$ cat src/rtl/spi_xfer_ctrl.sv
// SPI master transfer sequencer (mode 0) that drives an external sckgen.
// It frames one word per accepted start with chip select, enables sckgen,
// shifts MOSI on sck_fall, samples MISO on sck_rise, and can chain words
// without releasing chip select when cont was set.
module spi_xfer_ctrl #(
  parameter int DATA_W    = 8,
  parameter int CS_SETUP  = 2,
  parameter int CS_HOLD   = 2,
  parameter bit MSB_FIRST = 1'b1
) (
  input  logic              clk,
  input  logic              rst,
  input  logic              start,
  input  logic              cont,
  input  logic [DATA_W-1:0] tx_data,
  output logic              busy,
  output logic              done,
  output logic [DATA_W-1:0] rx_data,
  output logic              sck_en,
  input  logic              sck_rise,
  input  logic              sck_fall,
  output logic              cs_n,
  output logic              mosi,
  input  logic              miso
);

  // One down-counter serves both the setup and the hold interval.
  localparam int CNT_MAX = (CS_SETUP > CS_HOLD) ? CS_SETUP : CS_HOLD;
  localparam int CNT_W   = (CNT_MAX > 1) ? $clog2(CNT_MAX) : 1;
  localparam int BIT_W   = $clog2(DATA_W + 1);

  localparam logic [CNT_W-1:0] SETUP_LOAD = CNT_W'(CS_SETUP - 1);
  localparam logic [CNT_W-1:0] HOLD_LOAD  = CNT_W'(CS_HOLD - 1);
  localparam logic [BIT_W-1:0] LAST_BIT   = BIT_W'(DATA_W);

  typedef enum logic [1:0] {
    IDLE  = 2'd0,
    SETUP = 2'd1,
    SHIFT = 2'd2,
    HOLD  = 2'd3
  } state_t;

  state_t            state, state_nxt;
  logic [CNT_W-1:0]  cnt, cnt_nxt;
  logic [BIT_W-1:0]  bitcnt, bitcnt_nxt, bitcnt_rise;
  logic [DATA_W-1:0] tx_sr, tx_sr_nxt;
  logic [DATA_W-1:0] rx_sr, rx_sr_nxt;
  logic [DATA_W-1:0] rx_data_nxt;
  logic              cont_q, cont_nxt;
  logic              cs_n_nxt, sck_en_nxt, mosi_nxt, busy_nxt, done_nxt;
  logic              rise_ok;

  // Bit that leaves the shifter first, given the configured bit order.
  function automatic logic first_bit(input logic [DATA_W-1:0] w);
    return MSB_FIRST ? w[DATA_W-1] : w[0];
  endfunction

  // Drop the bit just sent so the next one sits in the first_bit position.
  function automatic logic [DATA_W-1:0] shift_out(input logic [DATA_W-1:0] w);
    return MSB_FIRST ? {w[DATA_W-2:0], 1'b0} : {1'b0, w[DATA_W-1:1]};
  endfunction

  // Append a received bit so the word reassembles in transmit order.
  function automatic logic [DATA_W-1:0] shift_in(input logic [DATA_W-1:0] w, input logic b);
    return MSB_FIRST ? {w[DATA_W-2:0], b} : {b, w[DATA_W-1:1]};
  endfunction

  // Next-state and next-output logic; rise is applied before fall in the same cycle.
  always_comb begin
    state_nxt   = state;
    cnt_nxt     = cnt;
    bitcnt_nxt  = bitcnt;
    tx_sr_nxt   = tx_sr;
    rx_sr_nxt   = rx_sr;
    rx_data_nxt = rx_data;
    cont_nxt    = cont_q;
    cs_n_nxt    = cs_n;
    sck_en_nxt  = sck_en;
    mosi_nxt    = mosi;
    busy_nxt    = busy;
    done_nxt    = 1'b0;
    rise_ok     = sck_rise && (bitcnt < LAST_BIT);
    bitcnt_rise = rise_ok ? bitcnt + 1'b1 : bitcnt;

    case (state)
      IDLE: begin
        if (start) begin
          tx_sr_nxt = tx_data;
          cont_nxt  = cont;
          cs_n_nxt  = 1'b0;
          busy_nxt  = 1'b1;
          mosi_nxt  = first_bit(tx_data);
          cnt_nxt   = SETUP_LOAD;
          state_nxt = SETUP;
        end
      end

      SETUP: begin
        if (cnt == '0) begin
          sck_en_nxt = 1'b1;
          bitcnt_nxt = '0;
          state_nxt  = SHIFT;
        end else begin
          cnt_nxt = cnt - 1'b1;
        end
      end

      SHIFT: begin
        if (rise_ok) begin
          rx_sr_nxt = shift_in(rx_sr, miso);
        end
        bitcnt_nxt = bitcnt_rise;
        if (sck_fall) begin
          if (bitcnt_rise < LAST_BIT) begin
            tx_sr_nxt = shift_out(tx_sr);
            mosi_nxt  = first_bit(shift_out(tx_sr));
          end else begin
            sck_en_nxt = 1'b0;
            cnt_nxt    = HOLD_LOAD;
            state_nxt  = HOLD;
          end
        end
      end

      HOLD: begin
        if (cnt == '0) begin
          rx_data_nxt = rx_sr;
          done_nxt    = 1'b1;
          if (cont_q && start) begin
            tx_sr_nxt = tx_data;
            cont_nxt  = cont;
            mosi_nxt  = first_bit(tx_data);
            cnt_nxt   = SETUP_LOAD;
            state_nxt = SETUP;
          end else begin
            cs_n_nxt  = 1'b1;
            busy_nxt  = 1'b0;
            state_nxt = IDLE;
          end
        end else begin
          cnt_nxt = cnt - 1'b1;
        end
      end

      default: begin
        state_nxt = IDLE;
      end
    endcase
  end

  // State and datapath registers; reset releases chip select and discards any partial word.
  always_ff @(posedge clk or posedge rst) begin
    if (rst) begin
      state   <= IDLE;
      cnt     <= '0;
      bitcnt  <= '0;
      tx_sr   <= '0;
      rx_sr   <= '0;
      rx_data <= '0;
      cont_q  <= 1'b0;
      cs_n    <= 1'b1;
      sck_en  <= 1'b0;
      mosi    <= 1'b0;
      busy    <= 1'b0;
      done    <= 1'b0;
    end else begin
      state   <= state_nxt;
      cnt     <= cnt_nxt;
      bitcnt  <= bitcnt_nxt;
      tx_sr   <= tx_sr_nxt;
      rx_sr   <= rx_sr_nxt;
      rx_data <= rx_data_nxt;
      cont_q  <= cont_nxt;
      cs_n    <= cs_n_nxt;
      sck_en  <= sck_en_nxt;
      mosi    <= mosi_nxt;
      busy    <= busy_nxt;
      done    <= done_nxt;
    end
  end

endmodule

$ cat config.mk
export PLATFORM = ihp-sg13g2
export DESIGN_NAME = spi_xfer_ctrl
export DESIGN_NICKNAME = d
export VERILOG_FILES = /design/src/rtl/spi_xfer_ctrl.sv
export SDC_FILE = /design/constraint.sdc
export NUM_CORES = 1
export LEC_CHECK = 0
export BUFFER_PORTS_ARGS = -buffer_cell sg13g2_buf_4
export CAP_MARGIN = 40
export CORE_UTILIZATION = 50
export DETAILED_ROUTE_END_ITERATION = 8
export GPL_ROUTABILITY_DRIVEN = 0
export PLACE_DENSITY_LB_ADDON = 0.12
export SLEW_MARGIN = 40
export SYNTH_ARGS = -nofsm -noshare
export SYNTH_HDL_FRONTEND = slang
export SYNTH_SLANG_ARGS = --single-unit
export TNS_END_PERCENT = 5
$ cat constraint.sdc
create_clock -name clk -period 1 [get_ports clk]
set_clock_uncertainty 0.05 [all_clocks]
set_input_delay 0.05 -clock clk [delete_from_list [all_inputs] [get_ports clk]]
set_output_delay 0.05 -clock clk [all_outputs]
set_load 0.01 [all_outputs]
==> results of run 1 <==
## registers in the layout (all words and copies together) (netlist names)
| signal | flops |
|---|---|
| cnt | 1 |
| busy | 1 |
| mosi | 1 |
| tx_sr | 7 |
| state | 2 |
| bitcnt | 4 |
| done | 1 |
| sck_en | 1 |
| rx_data | 8 |
| cont_q | 1 |
| cs_n | 1 |
| rx_sr | 8 |
## worst register-to-register path, stage by stage (launching register included)
cell and delay, ns:
dfrbpq_2 0.21, buf_1 0.10, nand3b_1 0.11, o21ai_1 0.11, and2_2 0.17, a221oi_1 0.09
## metrics by stage
step / setup TNS, ns / util
after global placement: 0 / 0.6013
final: 0 / 0.6703
after CTS: 0 / 0.6606
after global routing: -0.2190 / 0.6703
after floorplan: 0 / -
after detailed placement: -0.08102 / 0.6013
## report_power, final
group	internal, µW	switching [µW]
clock network	341	320
registers	2790	253
logic	880	681
## what timing repair did
item / in CTS / in global routing
endpoints found under the setup margin: 9 / 19
pin swaps: 0 / 6
endpoints found under the hold margin: 11 / 0
hold buffers: 11 / 0
gates resized for setup: 3 / 3
setup buffers: 1 / 6
## final cells by class
cell class	count	area, µm²
clock inverters	4	21.77
repair buffers	68	820.1
multi-input cells	88	1020
fillers	271	1914
clock buffers	9	130.6
inverters	24	130.6
flip-flops and latches	36	1769
## routing by layer
layer,global-route usage,vias to the layer above
Metal1,-,701
Metal2,0.1469,593
Metal3,0.08957,33
Metal4,0.001150,0
Metal5,0,-
## kinds of logic (layout without fill, tap and decap cells)
kind of cell,Yosys count,count (layout),share of synthesized area
simple gates,37,37,0.1082
buf+inv,30,105,0.07432
mux,17,17,0.1027
flops,36,36,0.5873
xor+xnor,1,1,0.004834
compound gates,33,33,0.1226
## worst paths after layout
path / startpoint / to / slack [ns]
max reg2reg: state[1] / tx_sr[1] / 0.02
max: state[1] / tx_sr[1] / 0.02
min in group asynchronous: rst / rx_data[5] / 0.11
min reg2reg: bitcnt[1] / bitcnt[1] / 0.25
max in group asynchronous: rst / bitcnt[0] / 0.50
min: sck_rise / bitcnt[0] / 0.06
## layout by cell type, fill, tap and decap left out, drive strengths merged
master        n
dlygate4sd3  11
nor4          2
a21oi         1
dfrbpq       36
nand3         3
nand2         7
a21o          3
mux2         17
o21ai        15
nand3b        1
a22oi         5
buf          66
nor2          8
or2           2
inv          28
and2          4
nand4         1
nand2b        3
a221oi        9
nor2b         6
xnor2         1
==> key figures, run 1 <==
Clock network
  • Num CTS Buffers: 9
  • Longest Clk Path Bufs: 2
  • Clk sinks: 36
  • Root buf cell: buf_4
  • CTS tree: done
  • Clock latency on the worst-skew pair: ~0.22 ns
  • Worst-path clk slew: ~0.040 ns
  • H-tree Lvls: 3

Final layout
  • Finished Layout Cells: between 200 and 250
  • Finished Cell Area: 0.003892 mm²
  • Final nets: 242
  • Number of diodes: 0
  • Layout area overhead: 29.61%
  • Share of layout cells above drive strength 1: 0.2140

Detailed routing
  • Initial DRC count: 69
  • Residual DRC count: 0
  • Detail Route Antenna Nets: 0
  • Top Layer Used: Metal4
  • First-pass DRT Iterations: 4
  • Via count: roughly 1.3k
  • Vias per cell: 5.795
  • Routed length on Metal3: roughly 2100 µm
  • DR WL/cell: between 20 and 25 µm
  • Overall routed net length: approximately 4900 µm
  • DRT Metal2 WL: 2565 µm
  • Metal4 routed WL: 166 µm

STA
  • Slew headroom: 0.9158
  • Worst-Margin Slew: about 0.21 ns
  • Max-fanout violation count: 0
  • RSZ-0062 raised after global routing: yes
  • Slew Viols, Final: 0
  • Final hold slack: roughly 0.060 ns
  • Fin worst setup slack: about 0.024 ns
  • Tcrit/Tclk final: 0.9756
  • Tmin final: between 0.9 and 1 ns
  • Final hold vios: 0
  • Final setup viols: 0
  • Top achievable clock speed: 1025 MHz

Logic synthesis
  • Top-count cell post-synth: dfrbpq_1
  • Yosys top cell area share: 0.5873
  • Syn_nets: 169
  • Seq/Total Area, Yosys: 0.5873
  • Synth area leader: dfrbpq_1
  • Area contributors post-synth: dfrbpq_1, mux2_1, o21ai_1
  • Yosys cell types: 25
  • Top post-synthesis cells by count: dfrbpq_1, inv_1, mux2_1
  • Seq cells post-synth: 36
  • Synth Instances: between 150 and 200
  • Synthesized area per cell: between 15 and 20 µm²
  • Synth Warn #: 1
  • Dominant synthesized flop cell: dfrbpq_1
  • Mapped cell area: 0.003003 mm²

Setup path
  • CP max-delay cell: dfrbpq_2
  • CP cell instances: buf_1 > nand3b_1 > o21ai_1 > and2_2 > a221oi_1
  • Crit path max-delay family: simple AND/OR/NAND/NOR gates
  • Element type at the critical path start: flop
  • Critical Setup Path Class: reg -> reg
  • WP buf/inv: 1
  • Critical path required time: around 1.0 ns
  • Reg2reg path depth: 5
  • Worst path max stage delay: 0.21 ns
  • Critical Path End Type: flop
  • Critical path depth in cells: 5
  • Critical-path maximum fanout: 7
  • CP Data Arrival Time: 1.01 ns

Floorplanning
  • Die Y: approximately 110 µm
  • Placeable core region: 0.005806 mm²
  • Num rows: 20
  • TAP cells: 0
  • Initial core utilization: 0.5172
  • Chip width: 112.5 µm
  • Io pins: 28
  • Die Area: approximately 0.013 mm²

Placement
  • DP Area: approximately 0.0035 mm²
  • Inst Count DP: ~200
  • Place WS: -0.01961 ns
  • PortBufs: 27
  • Detailed Place HPWL: about 3700 µm

Global route
  • First-pass GRT wire length: 7920 µm
  • Vias in the first global route: 1357
  • Initial antenna violation count: 0
  • Total grt overflow: 0
  • GR Util All Layers: 0.05761
  • Largest net degree at the start of global routing: 9

Hold path
  • Hold WC Path Type: in -> reg
  • Hold Path Cell Cnt: 4

Power
  • P_leak: around 0.15 µW
  • Final Power: around 5300 µW
  • VDD IR-drop max: between 15000 and 20000 µV
  • Power density cells: about 1400 mW/mm²

Job
  • Max-Cap Viols: 0

Status
  • Outcome: finished, final reports clean
Power figures use the tool's default switching activity.
==> run 2, diff against run 1 <==
==> constraint.sdc (replaced) <==
create_clock -name clk -period 1 [get_ports clk]
set_clock_uncertainty 0.05 [all_clocks]
set_input_delay 0.1 -clock clk [delete_from_list [all_inputs] [get_ports clk]]
set_output_delay 0.1 -clock clk [all_outputs]
set_load 0.01 [all_outputs]
==> run 2 against run 1 <==
Utilization decreased by 1.9 points; worst hold slack got worse by 0.039 ns; die area unchanged; first-iteration DRC count increased by 46%; via count decreased by 3.2%; register-to-register slack got worse by 0.02 ns; total power decreased by 0.20%; non-clock buffer count decreased by 9; setup slack got worse by 0.019 ns; wire length decreased by 1.3%; clock power increased by 2%; final cell count decreased by 3.9%; critical path type unchanged; largest cell class unchanged; highest routed layer unchanged.
==> key figures, run 2 (same netlist as run 1, synthesis figures left out) <==
Floorplanning
  • Placeable core region: approximately 0.0058 mm²
  • Io pins: 28
  • Initial core utilization: 0.5172
  • Die Area: between 0.01 and 0.015 mm²
  • Num rows: 20
  • Chip width: approximately 110 µm
  • Die Y: approximately 110 µm
  • TAP cells: 0

Power
  • Power density cells: between 1000 and 1500 mW/mm²
  • Sequential share of power: 0.578
  • VDD IR-drop max: around 13000 µV
  • Clk network pwr share: 0.129
  • Combinational fraction of design power: 0.294
  • NetSw: 1269 µW
  • Final Power: ~5300 µW
  • P_leak: approximately 0.15 µW
  • Sw frac: 0.2417
  • Internal: 3982 µW

STA
  • RSZ-0062 raised after global routing: yes
  • Slew headroom: 0.9049
  • Final setup viols: 0
  • Final hold vios: 0
  • Slew Viols, Final: 0
  • Max-fanout violation count: 0
  • Top achievable clock speed: a little over 1000 MHz
  • Tcrit/Tclk final: 0.9944
  • Tmin final: approximately 1 ns
  • Worst-Margin Slew: 0.2384 ns

Final layout
  • Multi-input gate area: between 0.001 and 0.0015 mm²
  • Finished Cell Area: 0.003783 mm²
  • Top flop regs: rx_data (8), rx_sr (8), tx_sr (7)
  • Number of diodes: 0
  • Fillers: between 200 and 300
  • FF+latch area: approximately 0.0018 mm²
  • Finished Layout Cells: 220
  • Commonest non-fill, non-tap cell in the layout: buf_4
  • Most frequent cells in the layout: buf_4, dfrbpq_1, inv_1
  • Final nets: approximately 230
  • Layout area overhead: 25.98%
  • Share of layout cells above drive strength 1: 0.2273

Global route
  • Largest net degree at the start of global routing: 9
  • First-pass GRT wire length: 7747 µm
  • Metal3 Track Usage GR: 0.09015
  • GRT Max-Usage Layer: Metal2
  • Initial antenna violation count: 0
  • Metal4 GRT Util: 0
  • Metal2 GRT Util: 0.1461
  • Total grt overflow: 0
  • Vias in the first global route: around 1.3k
  • GR Util All Layers: 0.05736

Detailed routing
  • Detail Route Antenna Nets: 0
  • Via count: between 1k and 1.5k
  • Residual DRC count: 0
  • Initial DRC count: 101
  • First-pass DRT Iterations: 4
  • DR WL/cell: about 22 µm
  • Vias per cell: roughly 6
  • Overall routed net length: around 4800 µm

Setup path
  • Critical-path maximum fanout: 7
  • Critical Setup Path Class: reg -> reg
  • Critical path required time: just over 1 ns
  • Crit. Startpoint: state[1]
  • Critical Path End Type: flop
  • CP Data Arrival Time: slightly above 1 ns
  • Element type at the critical path start: flop
  • Reg-to-reg startpoint: state[1]

Clock network
  • CTS tree: done
  • Root buf cell: buf_4
  • Num CTS Buffers: 9
  • Longest Clk Path Bufs: 2
  • H-tree Lvls: 3
  • Worst-path clk slew: 0.04 ns
  • Clock latency on the worst-skew pair: between 0.2 and 0.25 ns
  • Clk sinks: 36

Hold path
  • Hold WC Path Type: in -> reg
  • Hold Crit Start: tx_data[6]

Status
  • Outcome: finished, final reports clean

Job
  • Max-Cap Viols: 0

Placement
  • Inst Count DP: roughly 200
  • Detailed Place HPWL: 3612 µm
  • DP Area: ~0.0035 mm²
  • PortBufs: 27
==> run 2: final timing paths <==
kind	end	cells after the start	slack [ns]
worst max register to register	tx_sr[1]	4	0.006
min in group asynchronous	done	2	0.16
worst min register to register	tx_sr[2]	2	0.25
worst max-delay path	tx_sr[1]	4	0.006
worst min-delay path	tx_sr[6]	3	0.02
max in group asynchronous	rx_data[0]	3	0.46
==> run 2: layer usage <==
metal,vias to the layer above,wire [µm]
Metal2,574,2633
Metal5,-,0
Metal4,0,57
Metal1,689,-
Metal3,21,2121
==> run 2: critical path: stages (launching register included) <==
cell and delay (ns):
dfrbpq_2 0.20, nor2b_2 0.16, a221oi_1 0.07, or2_2 0.20, a221oi_1 0.17
==> run 2: timing repair <==
| action | in CTS | in global routing |
|---|---|---|
| gates resized for setup | 4 | 4 |
| pin swaps | 2 | 3 |
| hold endpoints to repair | 4 | 1 |
| setup endpoints to repair | 9 | 21 |
| cloned | 0 | 0 |
| hold buffers | 4 | 1 |
| setup buffers | 4 | 0 |
==> run 2: layout make-up <==
type | count | share of cell area
Inverter | 24 | 0.03501
Multi-Input combinational cell | 88 | 0.2724
Sequential cell | 36 | 0.4671
Clock buffer | 9 | 0.03453
Clock inverter | 4 | 0.005755
Timing Repair Buffer | 59 | 0.1851
==> run 2: per-stage QoR <==
stage	worst slack (ns)	util	TNS, ns	hold WS [ns]
final	0.005597	0.6516	0	0.02077
after global placement	0.008732	0.6016	0	0.2249
after CTS	0.01627	0.6453	0	0.0003496
after global routing	-0.04928	0.6516	-0.2396	0.0004445
after floorplan	0.003202	-	0	0.1551
after detailed placement	-0.03677	0.6016	-0.1547	0.2295
==> run 2: power by group through the flow <==
stage,Combinational (µW),Sequential (µW),Clock [µW]
after detailed placement,1450,3060,0
final,1540,3030,676
after CTS,1520,3030,697
after global routing,1700,3090,760
after global placement,1430,3030,0
after floorplan,987,3020,0
==> run 3, diff against run 2 <==
SETUP_SLACK_MARGIN = 0.02   (was default)
==> run 3 against run 2 <==
Final area is 2.4% higher; global-route usage is 0.25 points higher; die area stayed put; via count is 3.0% lower; worst hold slack better by 0.013 ns; utilization is 1.6 points higher; clock power hardly changed; non-clock buffer count is 3 higher; count of clock-buffer cells in the layout stayed put; sequential share of layout area is 1.0 points lower; fmax is 2.9% higher; critical path type unchanged; highest routed layer unchanged.
==> key figures, run 3 (same netlist as run 1, synthesis figures left out) <==
Clock network
  • Root buf cell: buf_4
  • Clock latency on the worst-skew pair: 0.22 ns
  • Num CTS Buffers: 9
  • CTS tree: done
  • Clk sinks: 36
  • H-tree Lvls: 3
  • Longest Clk Path Bufs: 2
  • Worst-path clk slew: about 0.04 ns

Global route
  • Metal2 GRT Util: 0.1511
  • GR Util All Layers: 0.05984
  • Metal3 Track Usage GR: 0.09506
  • First-pass GRT wire length: between 8000 and 9000 µm
  • Initial antenna violation count: 0
  • GRT Max-Usage Layer: Metal2
  • Total grt overflow: 0
  • Metal4 GRT Util: 0
  • Largest net degree at the start of global routing: 9
  • Vias in the first global route: between 1k and 1.5k

Setup path
  • Crit. Startpoint: state[1]
  • Critical Path End Type: flop
  • Critical Setup Path Class: reg -> reg
  • Reg-to-reg endpoint: tx_sr[3]
  • Critical path required time: roughly 1.0 ns
  • Reg2reg path depth: 4
  • Crit path to: tx_sr[3]
  • Reg2Reg Setup Slack: roughly 0.033 ns
  • Element type at the critical path start: flop
  • Reg-to-reg startpoint: state[1]
  • Critical-path maximum fanout: 7
  • CP Data Arrival Time: 1.00 ns

Detailed routing
  • Detail Route Antenna Nets: 0
  • DR WL/cell: 21.38 µm
  • First-pass DRT Iterations: 4
  • Overall routed net length: about 4800 µm
  • DRT Metal2 WL: approximately 2600 µm
  • Via count: between 1k and 1.5k
  • Initial DRC count: 31
  • Routed length on Metal3: ~2100 µm
  • Vias per cell: between 5 and 6
  • Residual DRC count: 0
  • Metal4 routed WL: approximately 52 µm

Floorplanning
  • Die Area: ~0.013 mm²
  • Placeable core region: a little under 0.006 mm²
  • Die Y: between 100 and 150 µm
  • Chip width: between 100 and 150 µm
  • Initial core utilization: 0.5172
  • Num rows: 20
  • TAP cells: 0
  • Io pins: 28

Power
  • Clk network pwr share: 0.128
  • Internal: between 4000 and 5000 µW
  • Sw frac: 0.2366
  • Sequential share of power: 0.575
  • P_leak: about 0.15 µW
  • VDD IR-drop max: around 12000 µV
  • Power density cells: about 1400 mW/mm²
  • Final Power: between 5000 and 6000 µW
  • NetSw: 1249 µW
  • Combinational fraction of design power: 0.297

Placement
  • Detailed Place HPWL: 3524 µm
  • PortBufs: 27
  • Inst Count DP: just under 200

STA
  • Final setup viols: 0
  • Tmin final: 0.9667 ns
  • Final hold vios: 0
  • Top achievable clock speed: a little over 1000 MHz
  • Final hold slack: approximately 0.033 ns
  • Slew Viols, Final: 0
  • Max-fanout violation count: 0
  • Setup TNS: 0 ns
  • Tcrit/Tclk final: 0.9667
  • Slew headroom: 0.9124
  • Worst-Margin Slew: roughly 0.22 ns
  • RSZ-0062 raised after global routing: yes

Status
  • Outcome: finished, final reports clean

Final layout
  • Top flop regs: rx_data (8), rx_sr (8), tx_sr (7)
  • Layout area overhead: 29.00%
  • Commonest non-fill, non-tap cell in the layout: buf_4
  • Final nets: around 240
  • Finished Layout Cells: about 220
  • Most frequent cells in the layout: buf_4, dfrbpq_1, inv_1
  • Share of layout cells above drive strength 1: 0.2422
  • Number of diodes: 0

Job
  • Max-Cap Viols: 0

Hold path
  • Hold Path Cell Cnt: 3
  • Hold WC Path Type: in -> reg
[run 3: cell types whose count changed in the layout (fill, tap and decap cells not counted), sizes merged]
cell,change
buf,-1
dlygate4sd3,+4
[run 3: power groups by stage]
stage | Sequential, µW | Combinational (µW) | Clock, µW
floorplan | 3020 | 987 | 0
CTS | 3040 | 1540 | 703
global route | 3100 | 1740 | 765
detailed placement | 3060 | 1490 | 0
global placement | 3030 | 1470 | 0
finish | 3040 | 1570 | 676
[run 3: timing repair]
action                     in CTS  in global routing
setup endpoints to repair      18                 32
pin swaps                       2                  5
gates resized for setup         2                  6
hold endpoints to repair        8                  1
setup buffers                   2                  1
hold buffers                    8                  1
[run 3: routing by layer]
layer	up-vias	part of all wire
Metal1	694	-
Metal2	536	0.54
Metal3	16	0.45
Metal4	0	0.011
Metal5	-	0
[run 3: critical path: stages, from the launching register on]
cell,delay (ns)
dfrbpq_2,0.22
nor2b_2,0.15
a221oi_1,0.07
or2_2,0.20
a221oi_1,0.14
[run 3: layout make-up]
type | count | area (µm²)
clock buffer | 9 | 130.6
clock inverter | 4 | 21.77
fill | 279 | 1932
inverter | 24 | 130.6
multi-input combinational | 88 | 1031
sequential | 36 | 1769
timing repair buffer | 62 | 791.1
[run 3: how the worst min path moves through the flow]
| stage | startpoint | endpoint | slack (ns) |
|---|---|---|---|
| 5_1_grt | sck_fall | cnt | 0.01 |
| 4_1_cts | miso | rx_sr[0] | 0.005 |
| 3_5_place_dp | tx_data[0] | tx_sr[0] | 0.23 |
| 6_report | sck_fall | cnt | 0.03 |
| 3_3_place_gp | tx_data[0] | tx_sr[0] | 0.22 |
| 2_1_floorplan | tx_data[0] | tx_sr[0] | 0.16 |
[run 3: per-stage QoR]
| step | area, µm² | utilization | setup slack [ns] |
|---|---|---|---|
| CTS | 3818 | 0.6575 | 0.01247 |
| floorplan | 3003 | - | 0.008057 |
| global route | 3874 | 0.6672 | -0.03092 |
| global placement | 3509 | 0.6044 | 0.004065 |
| finish | 3874 | 0.6672 | 0.03332 |
| detailed placement | 3509 | 0.6044 | -0.04469 |
